The PDK used here is IHP SG13G2 with a modified .lib file: the timing, capacitance and power values were changed, while the .lef, .gds and wire RC files are unchanged. All results below are for the modified .lib, and differ from what the original PDK gives.

$ cat src/rtl/alu_self_test_pkg.sv
// Shared types and constants for the ALU built-in self-test.
// Holds the ALU opcodes, the vector record layout, the fixed 16-entry
// vector table and the self-test FSM state encoding.
package alu_self_test_pkg;

    localparam int unsigned WIDTH       = 32;
    localparam int unsigned NUM_VECTORS = 16;
    localparam int unsigned IDX_W       = $clog2(NUM_VECTORS);
    localparam int unsigned CNT_W       = IDX_W + 1;
    localparam int unsigned CTRL_W      = 3;

    typedef logic [CTRL_W-1:0] alu_ctrl_t;

    localparam alu_ctrl_t ALU_SLT = 3'b000;
    localparam alu_ctrl_t ALU_SUB = 3'b001;
    localparam alu_ctrl_t ALU_ADD = 3'b101;
    localparam alu_ctrl_t ALU_OR  = 3'b110;
    localparam alu_ctrl_t ALU_AND = 3'b111;

    typedef struct packed {
        alu_ctrl_t        ctrl;
        logic [WIDTH-1:0] a;
        logic [WIDTH-1:0] b;
        logic [WIDTH-1:0] exp_result;
        logic             exp_zero;
    } alu_vector_t;

    localparam alu_vector_t ALU_VECTORS [NUM_VECTORS] = '{
        '{ALU_SLT, 32'd12, 32'd25, 32'd1,          1'b0},
        '{ALU_SLT, 32'd52, 32'd25, 32'd0,          1'b1},
        '{ALU_SLT, 32'd25, 32'd25, 32'd0,          1'b1},
        '{ALU_SUB, 32'd25, 32'd25, 32'd0,          1'b1},
        '{ALU_SUB, 32'd15, 32'd25, 32'hFFFF_FFF6,  1'b0},
        '{ALU_SUB, 32'd25, 32'd15, 32'd10,         1'b0},
        '{ALU_ADD, 32'd25, 32'd25, 32'd50,         1'b0},
        '{ALU_ADD, 32'd0,  32'd25, 32'd25,         1'b0},
        '{ALU_ADD, 32'd25, 32'd0,  32'd25,         1'b0},
        '{ALU_OR,  32'd25, 32'd0,  32'd25,         1'b0},
        '{ALU_OR,  32'd0,  32'd25, 32'd25,         1'b0},
        '{ALU_OR,  32'd0,  32'd0,  32'd0,          1'b1},
        '{ALU_OR,  32'd23, 32'd23, 32'd23,         1'b0},
        '{ALU_AND, 32'd25, 32'd0,  32'd0,          1'b1},
        '{ALU_AND, 32'd0,  32'd25, 32'd0,          1'b1},
        '{ALU_AND, 32'd25, 32'd25, 32'd25,         1'b0}
    };

    typedef enum logic [1:0] {
        IDLE  = 2'd0,
        DRIVE = 2'd1,
        CHECK = 2'd2,
        DONE  = 2'd3
    } state_e;

endpackage

$ cat src/rtl/alu_self_test_vector_rom.sv
// Combinational lookup of one self-test vector from the package table.
//   idx_i : vector index
//   vec_o : vector record (opcode, operands, expected result and zero flag)
module alu_vector_rom
    import alu_self_test_pkg::*;
(
    input  logic [IDX_W-1:0] idx_i,
    output alu_vector_t      vec_o
);

    assign vec_o = ALU_VECTORS[idx_i];

endmodule

$ cat config.mk
export PLATFORM = ihp-sg13g2
export DESIGN_NAME = alu_vector_rom
export DESIGN_NICKNAME = d
export VERILOG_FILES = /design/src/rtl/alu_self_test_pkg.sv /design/src/rtl/alu_self_test_vector_rom.sv
export SDC_FILE = /design/constraint.sdc
export NUM_CORES = 1
export LEC_CHECK = 0
export ABC_AREA = 1
export BUFFER_PORTS_ARGS = -buffer_cell sg13g2_buf_4
export CAP_MARGIN = 20
export CORE_MARGIN = 17
export CORE_UTILIZATION = 30
export DETAILED_ROUTE_END_ITERATION = 10
export GPL_TIMING_DRIVEN = 0
export LIB_FILES = /design/modified/sg13g2_stdcell_typ_1p20V_25C.lib
export PLACE_DENSITY = 0.74
export RECOVER_POWER = 25
export SYNTH_ARGS = -nofsm -noshare
export SYNTH_HDL_FRONTEND = slang
export SYNTH_SLANG_ARGS = --single-unit
$ cat constraint.sdc
create_clock -name vclk -period 0.8
set_input_delay 0 -clock vclk [all_inputs]
set_output_delay 0 -clock vclk [all_outputs]
set_load 0.005 [all_outputs]
$ cat ihp-sg13g2_excerpts/config.mk
# Excerpt of ihp-sg13g2/config.mk
# The design's config.mk overrides what is set with ?=.
export DONT_USE_CELLS += \
sg13g2_lgcp_1 \
sg13g2_sighold \
sg13g2_slgcp_1 \
sg13g2_dfrbp_2
export IO_PLACER_V ?= Metal2
export IO_PLACER_H ?= Metal3
export MIN_ROUTING_LAYER    ?= Metal2
export MAX_ROUTING_LAYER    ?= Metal5
$ cat ihp-sg13g2_excerpts/tech.lef
# Excerpt of ihp-sg13g2/lef/sg13g2_tech.lef
LAYER Metal2
  TYPE ROUTING ;
  DIRECTION VERTICAL ;
  PITCH 0.48 ;
  WIDTH 0.20 ;
END Metal2
LAYER Metal3
  TYPE ROUTING ;
  DIRECTION HORIZONTAL ;
  PITCH 0.42 ;
  WIDTH 0.20 ;
END Metal3
LAYER Metal4
  TYPE ROUTING ;
  DIRECTION VERTICAL ;
  PITCH 0.48 ;
  WIDTH 0.20 ;
END Metal4
LAYER Metal5
  TYPE ROUTING ;
  DIRECTION HORIZONTAL ;
  PITCH 0.42 ;
  WIDTH 0.20 ;
END Metal5
# Excerpt of ihp-sg13g2/lef/sg13g2_stdcell.lef
SITE CoreSite
  CLASS CORE ;
  SIZE 0.48 BY 3.78 ;
END CoreSite
$ cat ihp-sg13g2_excerpts/setRC.tcl
# Excerpt of ihp-sg13g2/setRC.tcl
# kohm/um and pF/um, for estimates until the routed wires are extracted.
set_layer_rc -layer Metal2 -resistance 2.53519E-03 -capacitance 1.69121E-04
set_layer_rc -layer Metal3 -resistance 1.54329E-03 -capacitance 1.82832E-04
set_layer_rc -layer Metal4 -resistance 6.31424E-04 -capacitance 1.66454E-04
set_layer_rc -layer Metal5 -resistance 6.84051E-04 -capacitance 8.57431E-05
set_wire_rc -signal -resistance 2.07259E-03 -capacitance 1.73072E-04
set_wire_rc -clock -resistance 2.48603E-03 -capacitance 1.44812E-04
$ cat ihp-sg13g2_excerpts/modified/cells.lib
/* modified .lib: these are not the original PDK's values */
/* Excerpt of the modified library that the flow read. It holds, for a selection of cell families,
   the type with the most instances after synthesis of run 1. Some cells of the worst setup path
   after layout of run 1 are included. Delay tables are given for some arcs of that path, cut to the
   rows and columns near its slews and loads. The other tables are samples, cut to their first index
   points. Other cells, attributes and tables are omitted. */
/* /design/modified/sg13g2_stdcell_typ_1p20V_25C.lib (modified) */
library (sg13g2_stdcell_typ_1p20V_25C) {
  delay_model : table_lookup;
  capacitive_load_unit (1,pf);
  leakage_power_unit : "1pW";
  time_unit : "1ns";
  voltage_unit : "1V";
  nom_voltage : 1.2;
  power_lut_template (POWER_7x7ds1) {
    variable_1 : input_transition_time;
    variable_2 : total_output_net_capacitance;
  }
  lu_table_template (TIMING_DELAY_7x7ds1) {
    variable_1 : input_net_transition;
    variable_2 : total_output_net_capacitance;
  }
  cell (sg13g2_a21oi_1) {
    area : 9.072;
    cell_leakage_power : 68.6862;
    pin (Y) {
      direction : "output";
      function : "!((A1*A2)+B1)";
      timing () {
        related_pin : "A1";
        timing_sense : negative_unate;
        timing_type : combinational;
        cell_rise (TIMING_DELAY_7x7ds1) {
          index_1 ("0.0186, 0.0966");
          index_2 ("0.001, 0.0234");
          values ( \
            "0.0356518, 0.135814", \
            "0.0552123, 0.160483" \
          );
        }
      }
      internal_power () {
        related_pin : "B1";
        rise_power (POWER_7x7ds1) {
          index_1 ("0.0186, 0.0966, 0.174");
          index_2 ("0.001, 0.0234");
          values ( \
            "0.00229297, 0.00275047", \
            "0.00223219, 0.00249601", \
            "0.00238965, 0.00241774" \
          );
        }
      }
    }
    pin (A1) {
      direction : "input";
      capacitance : 0.00250155;
    }
    pin (A2) {
      direction : "input";
      capacitance : 0.00253108;
    }
    pin (B1) {
      direction : "input";
      capacitance : 0.00238898;
    }
  }
  cell (sg13g2_and2_1) {
    area : 9.072;
    cell_leakage_power : 82.566;
    pin (X) {
      direction : "output";
      function : "(A*B)";
      timing () {
        related_pin : "A";
        timing_sense : positive_unate;
        timing_type : combinational;
        cell_rise (TIMING_DELAY_7x7ds1) {
          index_1 ("0.0186, 0.0966");
          index_2 ("0.001, 0.0234, 0.039");
          values ( \
            "0.0477342, 0.097259, 0.128725", \
            "0.0709108, 0.121136, 0.152548" \
          );
        }
      }
    }
    pin (A) {
      direction : "input";
      capacitance : 0.00236458;
    }
    pin (B) {
      direction : "input";
      capacitance : 0.00235859;
    }
  }
  cell (sg13g2_buf_1) {
    area : 7.2576;
    cell_leakage_power : 54.0553;
    pin (X) {
      direction : "output";
      function : "A";
      timing () {
        related_pin : "A";
        timing_sense : positive_unate;
        timing_type : combinational;
        cell_rise (TIMING_DELAY_7x7ds1) {
          index_1 ("0.0186, 0.0966, 0.174, 0.3294");
          index_2 ("0.001, 0.0234, 0.039");
          values ( \
            "0.0656052, 0.152216, 0.209736", \
            "0.109526, 0.196981, 0.254595", \
            "0.137, 0.225428, 0.282933", \
            "0.175439, 0.267569, 0.324966" \
          );
        }
      }
      internal_power () {
        related_pin : "A";
        rise_power (POWER_7x7ds1) {
          index_1 ("0.0186, 0.0966, 0.174");
          index_2 ("0.001, 0.0234, 0.039");
          values ( \
            "0.00417153, 0.00447083, 0.00446314", \
            "0.00397343, 0.00421875, 0.00427481", \
            "0.00400116, 0.00418113, 0.00418742" \
          );
        }
      }
    }
    pin (A) {
      direction : "input";
      capacitance : 0.00174281;
    }
  }
  cell (sg13g2_buf_4) {
    area : 14.5152;
    pin (X) {
      direction : "output";
      function : "A";
      timing () {
        related_pin : "A";
        timing_sense : positive_unate;
        timing_type : combinational;
        cell_rise (TIMING_DELAY_7x7ds1) {
          index_1 ("0.0186, 0.0966");
          index_2 ("0.001, 0.0936");
          values ( \
            "0.0935388, 0.193343", \
            "0.148582, 0.249947" \
          );
        }
        cell_fall (TIMING_DELAY_7x7ds1) {
          index_1 ("0.0186, 0.0966");
          index_2 ("0.001, 0.0936");
          values ( \
            "0.0824269, 0.167173", \
            "0.131796, 0.217873" \
          );
        }
      }
    }
    pin (A) {
      direction : "input";
      capacitance : 0.00285066;
    }
  }
  cell (sg13g2_buf_8) {
    area : 23.5872;
    pin (X) {
      direction : "output";
      function : "A";
      timing () {
        related_pin : "A";
        timing_sense : positive_unate;
        timing_type : combinational;
        cell_fall (TIMING_DELAY_7x7ds1) {
          index_1 ("0.0186, 0.0966, 0.174");
          index_2 ("0.001, 0.1872");
          values ( \
            "0.0832139, 0.169731", \
            "0.132261, 0.220375", \
            "0.164917, 0.255887" \
          );
        }
      }
    }
    pin (A) {
      direction : "input";
      capacitance : 0.00659565;
    }
  }
  cell (sg13g2_inv_1) {
    area : 5.4432;
    cell_leakage_power : 35.2818;
    pin (Y) {
      direction : "output";
      function : "!(A)";
      timing () {
        related_pin : "A";
        timing_sense : negative_unate;
        timing_type : combinational;
        cell_rise (TIMING_DELAY_7x7ds1) {
          index_1 ("0.0186, 0.0966");
          index_2 ("0.001, 0.0234");
          values ( \
            "0.0152179, 0.0628237", \
            "0.0294767, 0.0942605" \
          );
        }
      }
    }
    pin (A) {
      direction : "input";
      capacitance : 0.00229396;
    }
  }
  cell (sg13g2_nand2_1) {
    area : 7.2576;
    cell_leakage_power : 41.4353;
    pin (Y) {
      direction : "output";
      function : "!(A*B)";
      timing () {
        related_pin : "A";
        timing_sense : negative_unate;
        timing_type : combinational;
        cell_rise (TIMING_DELAY_7x7ds1) {
          index_1 ("0.0186, 0.0966");
          index_2 ("0.001, 0.0234, 0.039");
          values ( \
            "0.0168113, 0.0642766, 0.096271", \
            "0.0323421, 0.0958396, 0.128975" \
          );
        }
      }
      internal_power () {
        related_pin : "B";
        rise_power (POWER_7x7ds1) {
          index_1 ("0.0186, 0.0966, 0.174");
          index_2 ("0.001, 0.0234, 0.039");
          values ( \
            "0.00159206, 0.00171248, 0.00169234", \
            "0.00146756, 0.00160138, 0.00160562", \
            "0.00156251, 0.00155105, 0.00158133" \
          );
        }
      }
    }
    pin (A) {
      direction : "input";
      capacitance : 0.00279935;
    }
    pin (B) {
      direction : "input";
      capacitance : 0.00288878;
    }
  }
  cell (sg13g2_nor2_1) {
    area : 7.2576;
    cell_leakage_power : 36.4863;
    pin (Y) {
      direction : "output";
      function : "!(A+B)";
    }
    pin (A) {
      direction : "input";
      capacitance : 0.00322312;
    }
    pin (B) {
      direction : "input";
      capacitance : 0.0030942;
    }
  }
  cell (sg13g2_nor2_2) {
    area : 10.8864;
    pin (Y) {
      direction : "output";
      function : "!(A+B)";
      timing () {
        related_pin : "A";
        timing_sense : negative_unate;
        timing_type : combinational;
        cell_rise (TIMING_DELAY_7x7ds1) {
          index_1 ("0.0186, 0.0966, 0.174");
          index_2 ("0.001, 0.0234");
          values ( \
            "0.0338794, 0.0913346", \
            "0.0539462, 0.117732", \
            "0.0641477, 0.138228" \
          );
        }
      }
    }
    pin (A) {
      direction : "input";
      capacitance : 0.00615152;
    }
    pin (B) {
      direction : "input";
      capacitance : 0.00594058;
    }
  }
  cell (sg13g2_o21ai_1) {
    area : 9.072;
    cell_leakage_power : 60.7872;
    pin (Y) {
      direction : "output";
      function : "!((A1+A2)*B1)";
      timing () {
        related_pin : "A1";
        timing_sense : negative_unate;
        timing_type : combinational;
        cell_rise (TIMING_DELAY_7x7ds1) {
          index_1 ("0.0186, 0.0966");
          index_2 ("0.001, 0.0234");
          values ( \
            "0.0661731, 0.221391", \
            "0.0943948, 0.253472" \
          );
        }
      }
    }
    pin (A1) {
      direction : "input";
      capacitance : 0.00273096;
    }
    pin (A2) {
      direction : "input";
      capacitance : 0.00270589;
    }
    pin (B1) {
      direction : "input";
      capacitance : 0.0025998;
    }
  }
  cell (sg13g2_tielo) {
    area : 7.2576;
    cell_leakage_power : 38.7582;
    pin (L_LO) {
      direction : "output";
      function : "0";
    }
  }
}
(results with the modified .lib)
Word-level counts from Yosys, hierarchy flattened

Memories as Yosys holds them, arrays and structs flattened.
Cells that the tools add are included.

Output and inout port bits: 100
Memory bits (writable): 0
Flip-flop bits (word level): 0
Latch bits: 0
Memories: 1
Memory bits (read-only): 1,600
Input port bits: 4

Reductions and logical operators: 0
Div/mod/pow operators: 0
Shift-type cells: 0
Equal/unequal tests: 0
$mul: 0
$add $sub $neg: 0
Bitwise operators: 1
Mux-type cells: 2
$lt $le $gt $ge: 1

Memories:

| memory          | words | width | read ports | clocked after Yosys merged registers in | wr ports | line                           | RTL |
|---|---|---|---|---|---|---|---|
| (no name shown) | 16    | 100   | 1          | 0                                       | 0        | alu_self_test_vector_rom.sv:11 | `assign vec_o = ALU_VECTORS[idx_i];` |

Operators with widths:

| operator                                    | count |
|---|---|
| 2-to-1 mux 100 bit                          | 2 |
| >= comparator 5 bit (second input constant) | 1 |
| inverter 4 -> 5 bit                         | 1 |

Logic depth before layout (Yosys ltp)

Gate-level depths: netlist of run 1.

Depth in word-level cells: 4
Depth in mapped cells: 8
Depth with buffers taken out: 7

Worst setup path after synthesis of run 1

Ideal clock, no wire load.

Kind: input to output
From: input idx_i[0]
To: output vec_o[10] (netlist bit)
Arrival: 0.710 ns
Setup slack: 0.090 ns
Cell stages on the path: 5
Buffers on the path: 2
Cells stage by stage: buf_8 -> inv_8 -> nand3_1 -> nor2_1 -> buf_1

RTL lines:

| what            | line                          | RTL |
|---|---|---|
| start, declared | alu_self_test_vector_rom.sv:7 | `input logic [IDX_W-1:0] idx_i,` |
| end, declared   | alu_self_test_vector_rom.sv:8 | `output alu_vector_t vec_o` |

Use of the excerpt's cells after synthesis of run 1

Cells by type:

| library cell    | count | total area (µm²) |
|---|---|---|
| buf_1           | 80    | 580.6 |
| nand2_1         | 30    | 217.7 |
| a21oi_1         | 6     | 54.4 |
| inv_1           | 5     | 27.2 |
| buf_8           | 4     | 94.3 |
| o21ai_1         | 4     | 36.3 |
| nor2_1          | 3     | 21.8 |
| and2_1          | 1     | 9.1 |
| tielo           | 1     | 7.3 |
| other types (8) | 15    | 203.2 |
| all cells       | 149   | 1,251.9 |

Worst setup path after layout of run 1, arc by arc

Extracted parasitics: loads include the wires, and delays are computed at the effective capacitance, not at the whole load.

Kind: input to output
Arrival at the input port: 0.0000 ns

Arc by arc:

| library cell | timing arc | edges        | input wire delay (ns) | slew at the input (ns) | load (pF) | arc delay (ns) |
|---|---|---|---|---|---|---|
| buf_8        | A -> X     | fall -> fall | 0.0001                | 0.0003                 | 0.0086    | 0.0752 |
| buf_4        | A -> X     | fall -> fall | 0.0001                | 0.0241                 | 0.0424    | 0.1237 |
| nor2_2       | A -> Y     | fall -> rise | 0.0003                | 0.0604                 | 0.0151    | 0.0829 |
| buf_1        | A -> X     | rise -> rise | 0.0001                | 0.0741                 | 0.0232    | 0.1832 |
| buf_1        | A -> X     | rise -> rise | 0.0001                | 0.1335                 | 0.0067    | 0.1449 |
| buf_4        | A -> X     | rise -> rise | 0.0001                | 0.0526                 | 0.0143    | 0.1319 |

Arrival: 0.7430 ns
Data required time: 0.8000 ns
Setup slack: 0.0570 ns

(results with the modified .lib)
==> impl_results.md, run 1 <==
* Main combinational cell family by area after synthesis: buffers and inverters
* Yosys cell types at 17
* Design area at 2420 um^2
* # Taps at 0
* Via count at 880
* FMAX at 1350 MHz
* ANT cells at 0
* Layout Utilization at 0.621
* Slew Limit Fails at 0
* Seq. cell area at 0 um^2
* RSZ-0062 raised after global routing: true
* Total gr overflow at 0
* Slew HR at 0.945
* Final Hold Vio Count at 0
* FF+latch count at 0
* Cell Pwr Density at 130 nW/um^2
* Avg Cell Area, Syn at 8.40 um^2
* Routed Antenna Nets at 0
* Placed Instances at 254
* Sequential power at 0 mW
* # IOs at 104
* Chip Width at 98.6 um
* Layout Area Growth over Synthesis at 93.0%
* Critical Path End Type: output pin
* Final setup TNS at 0 ps
* Sw Ratio at 0.512
* Sequential fraction of design power at 0
* Worst min path class: input pin to output pin
* Worst-Margin Slew at 137 ps
* Final net count at 261
* Worst Path Required at 800 ps
* Antenna violations before repair at 0
* Metal3 WL at 2360 um
* Cell Int Power at 0.154 mW
* Synth Instances at 149
* Compound-gate portion of the synthesized area at 0.0957
* Post-DP Area at 2360 um^2
* Max IR drop VDD at 1.56 mV
* Metal4 wire length at 20 um
* Final setup viols at 0
* Hold WS at 225 ps
* Routed wire length per instance at 17.6 um
* Hold_buf cts at 0
* Final Instance Count excl. Fillers at 255
* Core Region at 3890 um^2
* Full die area at 9720 um^2
* Critical path's top delay family: buffers and inverters
* Initial Util at 0.322
* Commonest non-fill, non-tap cell in the layout: buf_1
* Dpl ws at -362 ps
* Final min period at 743 ps
* Commonest cells after routing, fill and taps aside: buf_1 (81), tielo (53), buf_4 (44)
* CP Cell Sequence: buf_8 > buf_4 > nor2_2 > buf_1 > buf_1 > buf_4
* Total power at 0.315 mW
* GP Congestion at 0.568
* Sw Pwr at 0.161 mW
* Simple-gate portion of the synthesized area at 0.258
* CP Launch Type: input pin
* Outcome: finished, final reports clean
* Port Buf Inserts at 47
* Post-Syn Area at 1250 um^2
* Comb pwr share at 1.000
* Max FO, Critical Path at 8
* Num rows at 16
* Mux cell area share after synthesis at 0
* 1st-iter DRT viols at 22
* Sequential share of the synthesized area at 0
* First-pass GRT wire length at 6420 um
* Residual DRC at 0
* Vias in the first global route at 917
* Uppermost routed layer: Metal4
* Slowest CP cell: buf_1
* Final WL at 4480 um
* P_comb at 0.315 mW
* Ys Warns at 0
* Wire length on Metal2 at 2100 um
* Crit path buf inv count at 5
* Die Span Y at 98.6 um
* Max incr delay on CP at 180 ps
* Max Cap Viol at 0
* Final-layout fill cell count at 261
* Largest net degree at the start of global routing at 9
* Final worst-path cycle share at 0.929
* DR pass1 iterations at 4
* Post-DP HPWL at 4020 um
* Fraction of layout cells with a size suffix above 1 at 0.231
* All-Layer GR Usage at 0.0596
* Clkbuf count at 0
* Final worst setup slack at 57.0 ps
* Via/cell ratio at 3.45
* CP arrival at 740 ps
* XOR/XNOR Fraction of Synth Area at 0
* Critical path class: input pin to output pin
* Main power group: combinational logic
* Number of max-fanout violations in the final report at 0
* Static leakage at 63.8 nW
==> path summary, 6_finish.rpt <==
check / slack (ps) / cells past startpoint / end / start
max: 60 / 6 / vec_o[17] / idx_i[3]
min: 230 / 4 / vec_o[70] / idx_i[0]
==> synthesized netlist by cell type (all sizes together) <==
| master | count | area [um^2] |
|---|---|---|
| a21oi | 8 | 83.5 |
| and2 | 1 | 9.07 |
| buf | 85 | 720 |
| inv | 9 | 81.6 |
| nand2 | 31 | 229 |
| nand2b | 2 | 18.1 |
| nand3 | 5 | 45.4 |
| nor2 | 3 | 21.8 |
| o21ai | 4 | 36.3 |
| tielo | 1 | 7.26 |
==> layout make-up <==
type               instances  area, um^2  share of cell area
repair buffers            55         795               0.329
plain buffers             84         715               0.296
multi-input cells         54         441               0.182
tie cells                 53         385               0.159
inverters                  9        81.6              0.0338
==> worst min-delay path: stages <==
cell and delay, ps:
buf_8 90, nand3_1 30, inv_1 20, buf_4 80
==> power groups by stage <==
stage	Clock (mW)	Sequential [mW]	Combinational [mW]
CTS	0	0	0.303
global placement	0	0	0.294
floorplan	0	0	0.176
global route	0	0	0.360
detailed placement	0	0	0.297
==> cells by family after synthesis <==
kind of cell,Yosys count
other cells,1
buf+inv,94
simple gates,42
compound gates,12
==> metal layers <==
layer   global-route usage  up-vias
Metal2               0.130      342
Metal1                   -      532
Metal3               0.110        6
Metal5                   0        -
Metal4                   0        0
==> repair_timing <==
item / 4_1_cts / 5_1_grt
resized for setup: 8 / 3
endpoints found under the setup margin: 34 / 8
pin swaps: 2 / 1
setup buffers: 2 / 1
Note: power is estimated with default switching activity, not from simulation.
==> run 2: changes to the inputs <==
- PLACE_DENSITY: 0.74 -> 0.71
- clock period: 0.8 -> 0.92 ns (I/O delays scaled with it)
(results with the modified .lib)
==> impl_results.md, run 2 (synthesis gave the netlist of run 1 again) <==
* Crit path buf inv count at 7 (+2)
* Slew Limit Fails at 0 (unchanged)
* Cell Int Power at 0.132 mW (-14%)
* Via/cell ratio at 3.52 (+1.9%)
* Layout Utilization at 0.615 (-0.00606)
* Metal3 WL at 2330 um (-1.0%)
* First-pass GRT wire length at 6610 um (+2.9%)
* Sequential power at 0 mW
* Final worst setup slack at 85.5 ps (+28.5 ps)
* Fraction of layout cells with a size suffix above 1 at 0.209 (-0.0221)
* Cell Pwr Density at 113 nW/um^2 (-13%)
* Initial Util at 0.322 (unchanged)
* # IOs at 104 (unchanged)
* Routed wire length per instance at 17.2 um (-2.0%)
* Uppermost routed layer: Metal4
* FMAX at 1200 MHz
* DR pass1 iterations at 4 (unchanged)
* Sw Pwr at 0.139 mW (-13%)
* CP arrival at 830 ps (+90 ps)
* Placed Instances at 254 (unchanged)
* Residual DRC at 0 (unchanged)
* Slew HR at 0.952 (+0.00702)
* Core Region at 3890 um^2 (unchanged)
* Max IR drop VDD at 1.64 mV (+5.1%)
* Outcome: finished, final reports clean
* Main power group: combinational logic
* Port Buf Inserts at 47 (unchanged)
* Final min period at 835 ps
* Layout Area Growth over Synthesis at 91.2%
* Largest net degree at the start of global routing at 9 (unchanged)
* Final-layout fill cell count at 256 (-1.9%)
* Comb pwr share at 1.000 (about the same)
* Final Instance Count excl. Fillers at 258 (+1.2%)
* FF+latch count at 0 (unchanged)
* P_comb at 0.271 mW (-14%)
* 1st-iter DRT viols at 24 (+9.1%)
* Slowest CP cell: buf_2
* Final net count at 264 (+1.1%)
* Max FO, Critical Path at 8 (unchanged)
* Clkbuf count at 0 (unchanged)
* Sequential fraction of design power at 0 (unchanged)
* Final worst-path cycle share at 0.907
* Sw Ratio at 0.513 (+0.00180)
* Final setup TNS at 0 ps (unchanged)
* Hold depth at 4 (unchanged)
* Max Cap Viol at 0 (unchanged)
* Routed Antenna Nets at 0 (unchanged)
* Final Hold Vio Count at 0 (unchanged)
* Hold Path Origin: idx_i[0]
* CP Cell Sequence: buf_8 > buf_4 > inv_4 > buf_8 > buf_2 > o21ai_1 > buf_1 > buf_4
* Worst path depth at 8 (+2)
* Full die area at 9720 um^2 (unchanged)
* Metal4 wire length at 13 um (-35%)
* Antenna violations before repair at 0 (unchanged)
* Critical Path End Type: output pin
* CP Launch Type: input pin
* # Taps at 0 (unchanged)
* Static leakage at 65.0 nW (+1.9%)
* GP Congestion at 0.547 (-3.6%)
* Critical path's top delay family: buffers and inverters
* Via count at 907 (+3.1%)
* Wire length on Metal2 at 2090 um (-0.43%)
* Worst-Margin Slew at 120 ps (-17.6 ps)
* Worst Hold Path EP: vec_o[70]
* Num rows at 16 (unchanged)
* ANT cells at 0 (unchanged)
* Commonest non-fill, non-tap cell in the layout: buf_1
* Worst Path Required at 920 ps (+120 ps)
* Total gr overflow at 0 (unchanged)
* All-Layer GR Usage at 0.0607 (+0.00110)
* Worst min path class: input pin to output pin
* Vias in the first global route at 969 (+5.7%)
* Chip Width at 98.6 um (unchanged)
* Critical path class: input pin to output pin
* Commonest cells after routing, fill and taps aside: buf_1 (85), tielo (53), buf_4 (39)
* Dpl ws at -103 ps (+259 ps)
* Final WL at 4440 um (-0.87%)
* Die Span Y at 98.6 um (unchanged)
* Max incr delay on CP at 150 ps (-30 ps)
* Number of max-fanout violations in the final report at 0 (unchanged)
* Post-DP HPWL at 4050 um (+0.69%)
* Final setup viols at 0 (unchanged)
* Seq. cell area at 0 um^2 (unchanged)
* Hold_buf cts at 0 (unchanged)
==> run 2: changes by cell type in the layout (fill, tap and decap cells not counted) <==
cell / before / now
dlygate4sd2_1: 1 / 9
buf_4: 44 / 39
dlygate4sd1_1: 5 / 0
buf_1: 81 / 85
buf_2: 1 / 4
buf_8: 6 / 4
nor2_1: 2 / 3
nor2_2: 1 / 0
==> run 2: layout make-up <==
cell class	instances	area [um^2]	area share
timing repair buffer	57	769	0.321
buffer	85	720	0.301
multi-input combinational	54	437	0.183
tie	53	385	0.161
inverter	9	81.6	0.0341
==> run 2: metal layers <==
metal / vias up / GRT usage
Metal5: - / 0
Metal4: 0 / 0
Metal3: 5 / 0.115
Metal2: 361 / 0.129
Metal1: 541 / -
==> run 2: timing repair <==
| item | in CTS | in global routing |
|---|---|---|
| resized for setup | 4 | 2 |
| setup endpoints to repair | 27 | 25 |
| setup buffers | 0 | 4 |
| pin swaps | 0 | 1 |
==> run 2: stage by stage <==
stage	instance area [um^2]	total power, mW	hold WS (ps)
global route	2390	0.312	262
detailed placement	2360	0.259	226
global placement	2310	0.257	236
CTS	2360	0.262	227
floorplan	1630	0.153	131
finish	2390	0.272	235
==> run 2: power by group through the flow <==
| stage | registers (mW) | logic (mW) | clock network (mW) |
|---|---|---|---|
| detailed placement | 0 | 0.259 | 0 |
| global route | 0 | 0.312 | 0 |
| global placement | 0 | 0.257 | 0 |
| floorplan | 0 | 0.153 | 0 |
| CTS | 0 | 0.262 | 0 |
==> run 2: worst max path at each step <==
stage | from | end | slack (ps)
floorplan | idx_i[0] | vec_o[10] | 210
global placement | idx_i[0] | vec_o[28] | -150
detailed placement | idx_i[3] | vec_o[35] | -100
CTS | idx_i[0] | vec_o[25] | 5
global route | idx_i[0] | vec_o[10] | -3
finish | idx_i[3] | vec_o[35] | 90
==> run 3: changes to the inputs <==
- ABC_AREA: 1 -> 0
- BUFFER_PORTS_ARGS: -buffer_cell sg13g2_buf_4 -> -buffer_cell sg13g2_buf_2
- PLACE_DENSITY: 0.71 -> 0.67
(results with the modified .lib)
==> impl_results.md, run 3 <==
* CP arrival at 830 ps (about the same)
* Static leakage at 88.4 nW (+36%)
* Residual DRC at 0 (unchanged)
* 1st-iter DRT viols at 17 (-29%)
* Compound-gate portion of the synthesized area at 0.138 (+0.0422)
* Critical Path End Type: output pin
* Outcome: finished, final reports clean
* XOR/XNOR Fraction of Synth Area at 0 (unchanged)
* # Taps at 0 (unchanged)
* Vias in the first global route at 955 (-1.4%)
* Fraction of layout cells with a size suffix above 1 at 0.226 (+0.0168)
* Post-DP Area at 2330 um^2 (-1.0%)
* Area of the multi-input gates at 521 um^2 (+19%)
* Via count at 922 (+1.7%)
* Full die area at 10700 um^2 (+10%)
* Via/cell ratio at 3.53 (+0.49%)
* Final Hold Vio Count at 0 (unchanged)
* Placed Instances at 260 (+2.4%)
* Max Cap Viol at 0 (unchanged)
* Ys Warns at 0 (unchanged)
* Mux cell area share after synthesis at 0 (unchanged)
* FMAX at 1210 MHz (+0.99%)
* Top cells by count, synth: buf_1 (80), a21oi_1 (8), nand2_1 (8)
* # IOs at 104 (unchanged)
* Synth Instances at 150 (+0.67%)
* All-Layer GR Usage at 0.0549 (-0.00583)
* Most frequent cell after synthesis: buf_1
* Cell Int Power at 0.142 mW (+7.3%)
* Post-DP HPWL at 4120 um (+1.7%)
* Commonest non-fill, non-tap cell in the layout: buf_1
* Num rows at 17 (+1)
* Worst Path Required at 920 ps (about the same)
* Final net count at 267 (+1.1%)
* Sequential share of the synthesized area at 0 (unchanged)
* Worst-Margin Slew at 205 ps (+84.8 ps)
* GP Congestion at 0.566 (+3.4%)
* Post-Syn Area at 1450 um^2 (+16%)
* Hold WS at 239 ps (+4.42 ps)
* Final min period at 826 ps (-8.17 ps)
* DR pass1 iterations at 2 (-2)
* Port Buf Inserts at 47 (unchanged)
* Simple-gate portion of the synthesized area at 0.219 (-0.0387)
* Sw Pwr at 0.142 mW (+1.9%)
* Max FO, Critical Path at 8 (unchanged)
* Seq. cell area at 0 um^2 (unchanged)
* Antenna violations before repair at 0 (unchanged)
* Cell Pwr Density at 118 nW/um^2 (+3.7%)
* Largest net degree at the start of global routing at 9 (unchanged)
* Commonest cells after routing, fill and taps aside: buf_1 (93), tielo (53), buf_2 (41)
* Final worst-path cycle share at 0.898 (-0.00888)
* Final-layout fill cell count at 289 (+13%)
* Avg Cell Area, Syn at 9.65 um^2 (+15%)
* Initial Util at 0.326 (+0.00415)
* Final WL at 4610 um (+3.8%)
* Main combinational cell family by area after synthesis: buffers and inverters
* Chip Width at 103 um (+4.9%)
* Layout Area Growth over Synthesis at 66.7%
* Routed wire length per instance at 17.7 um (+2.6%)
* Routed Antenna Nets at 0 (unchanged)
* Critical path class: input pin to output pin
* Max IR drop VDD at 0.770 mV (-53%)
* Worst min path class: input pin to output pin
* Total gr overflow at 0 (unchanged)
* Sw Ratio at 0.501 (-0.0130)
* Top cells by area, synth: buf_1 (40%), buf_16 (16%), buf_8 (6.5%)
* FF+latch count at 0 (unchanged)
* Slew Limit Fails at 0 (unchanged)
* Share of the synthesized area in the top cell type at 0.401 (-0.0628)
* First-pass GRT wire length at 6700 um (+1.4%)
* Number of max-fanout violations in the final report at 0 (unchanged)
* Hold_buf cts at 0 (unchanged)
* Dpl ws at -391 ps (-288 ps)
* Final Instance Count excl. Fillers at 261 (+1.2%)
* Core Region at 4440 um^2 (+14%)
* Design area at 2410 um^2 (+0.83%)
* Yosys top cell by area: buf_1
* Final setup TNS at 0 ps (unchanged)
* ANT cells at 0 (unchanged)
* Sequential fraction of design power at 0 (unchanged)
* Final worst setup slack at 93.6 ps (+8.17 ps)
* Final setup viols at 0 (unchanged)
* Comb pwr share at 1.000 (about the same)
* Die Span Y at 103 um (+4.9%)
* Clkbuf count at 0 (unchanged)
* Yosys cell types at 22 (+5)
* Slew HR at 0.918 (-0.0338)
* CP Launch Type: input pin
* P_comb at 0.284 mW (+5%)
* Sequential power at 0 mW
* Main power group: combinational logic
* Layout Utilization at 0.543 (-0.0719)
* Total power at 0.284 mW (+4.5%)
-- run 3: area by class of cell --
type,count,share of cell area
timing repair buffer,59,0.241
buffer,89,0.374
inverter,4,0.00902
tie,53,0.159
multi-input combinational,56,0.216
-- run 3: metal layers --
layer | vias to the layer above | wire length (um) | global-route usage
Metal1 | 562 | - | -
Metal2 | 360 | 2220 | 0.123
Metal3 | 0 | 2400 | 0.0991
Metal4 | 0 | 0 | 0
Metal5 | - | 0 | 0
-- run 3: cell families after synthesis --
kind of cell | count (synthesis)
buffers and inverters | 93
AND/OR/NAND/NOR | 36
AO/OA/AOI/OAI | 20
other | 1
-- run 3: worst paths after layout --
path                         to  slack, ps      from  cells after the start
worst max-delay path  vec_o[21]         90  idx_i[2]                      9
worst min-delay path   vec_o[0]        240  idx_i[0]                      4
-- run 3: worst max-delay path, cell delays in order --
cell and delay [ps]:
buf_16 70, buf_16 90, buf_8 100, nand2_2 50, nor3_2 90, buf_8 140
buf_8 100, buf_2 90, buf_2 100
-- run 3: timing repair --
| action | 4_1_cts | 5_1_grt |
|---|---|---|
| endpoints found under the setup margin | 27 | 18 |
| resized for setup | 15 | 2 |
| setup buffers | 1 | 1 |
-- run 3: power by group through the flow --
stage | sequential, mW | clock [mW] | combinational (mW)
5_1_grt | 0 | 0 | 0.322
3_5_place_dp | 0 | 0 | 0.261
4_1_cts | 0 | 0 | 0.275
3_3_place_gp | 0 | 0 | 0.255
2_1_floorplan | 0 | 0 | 0.184
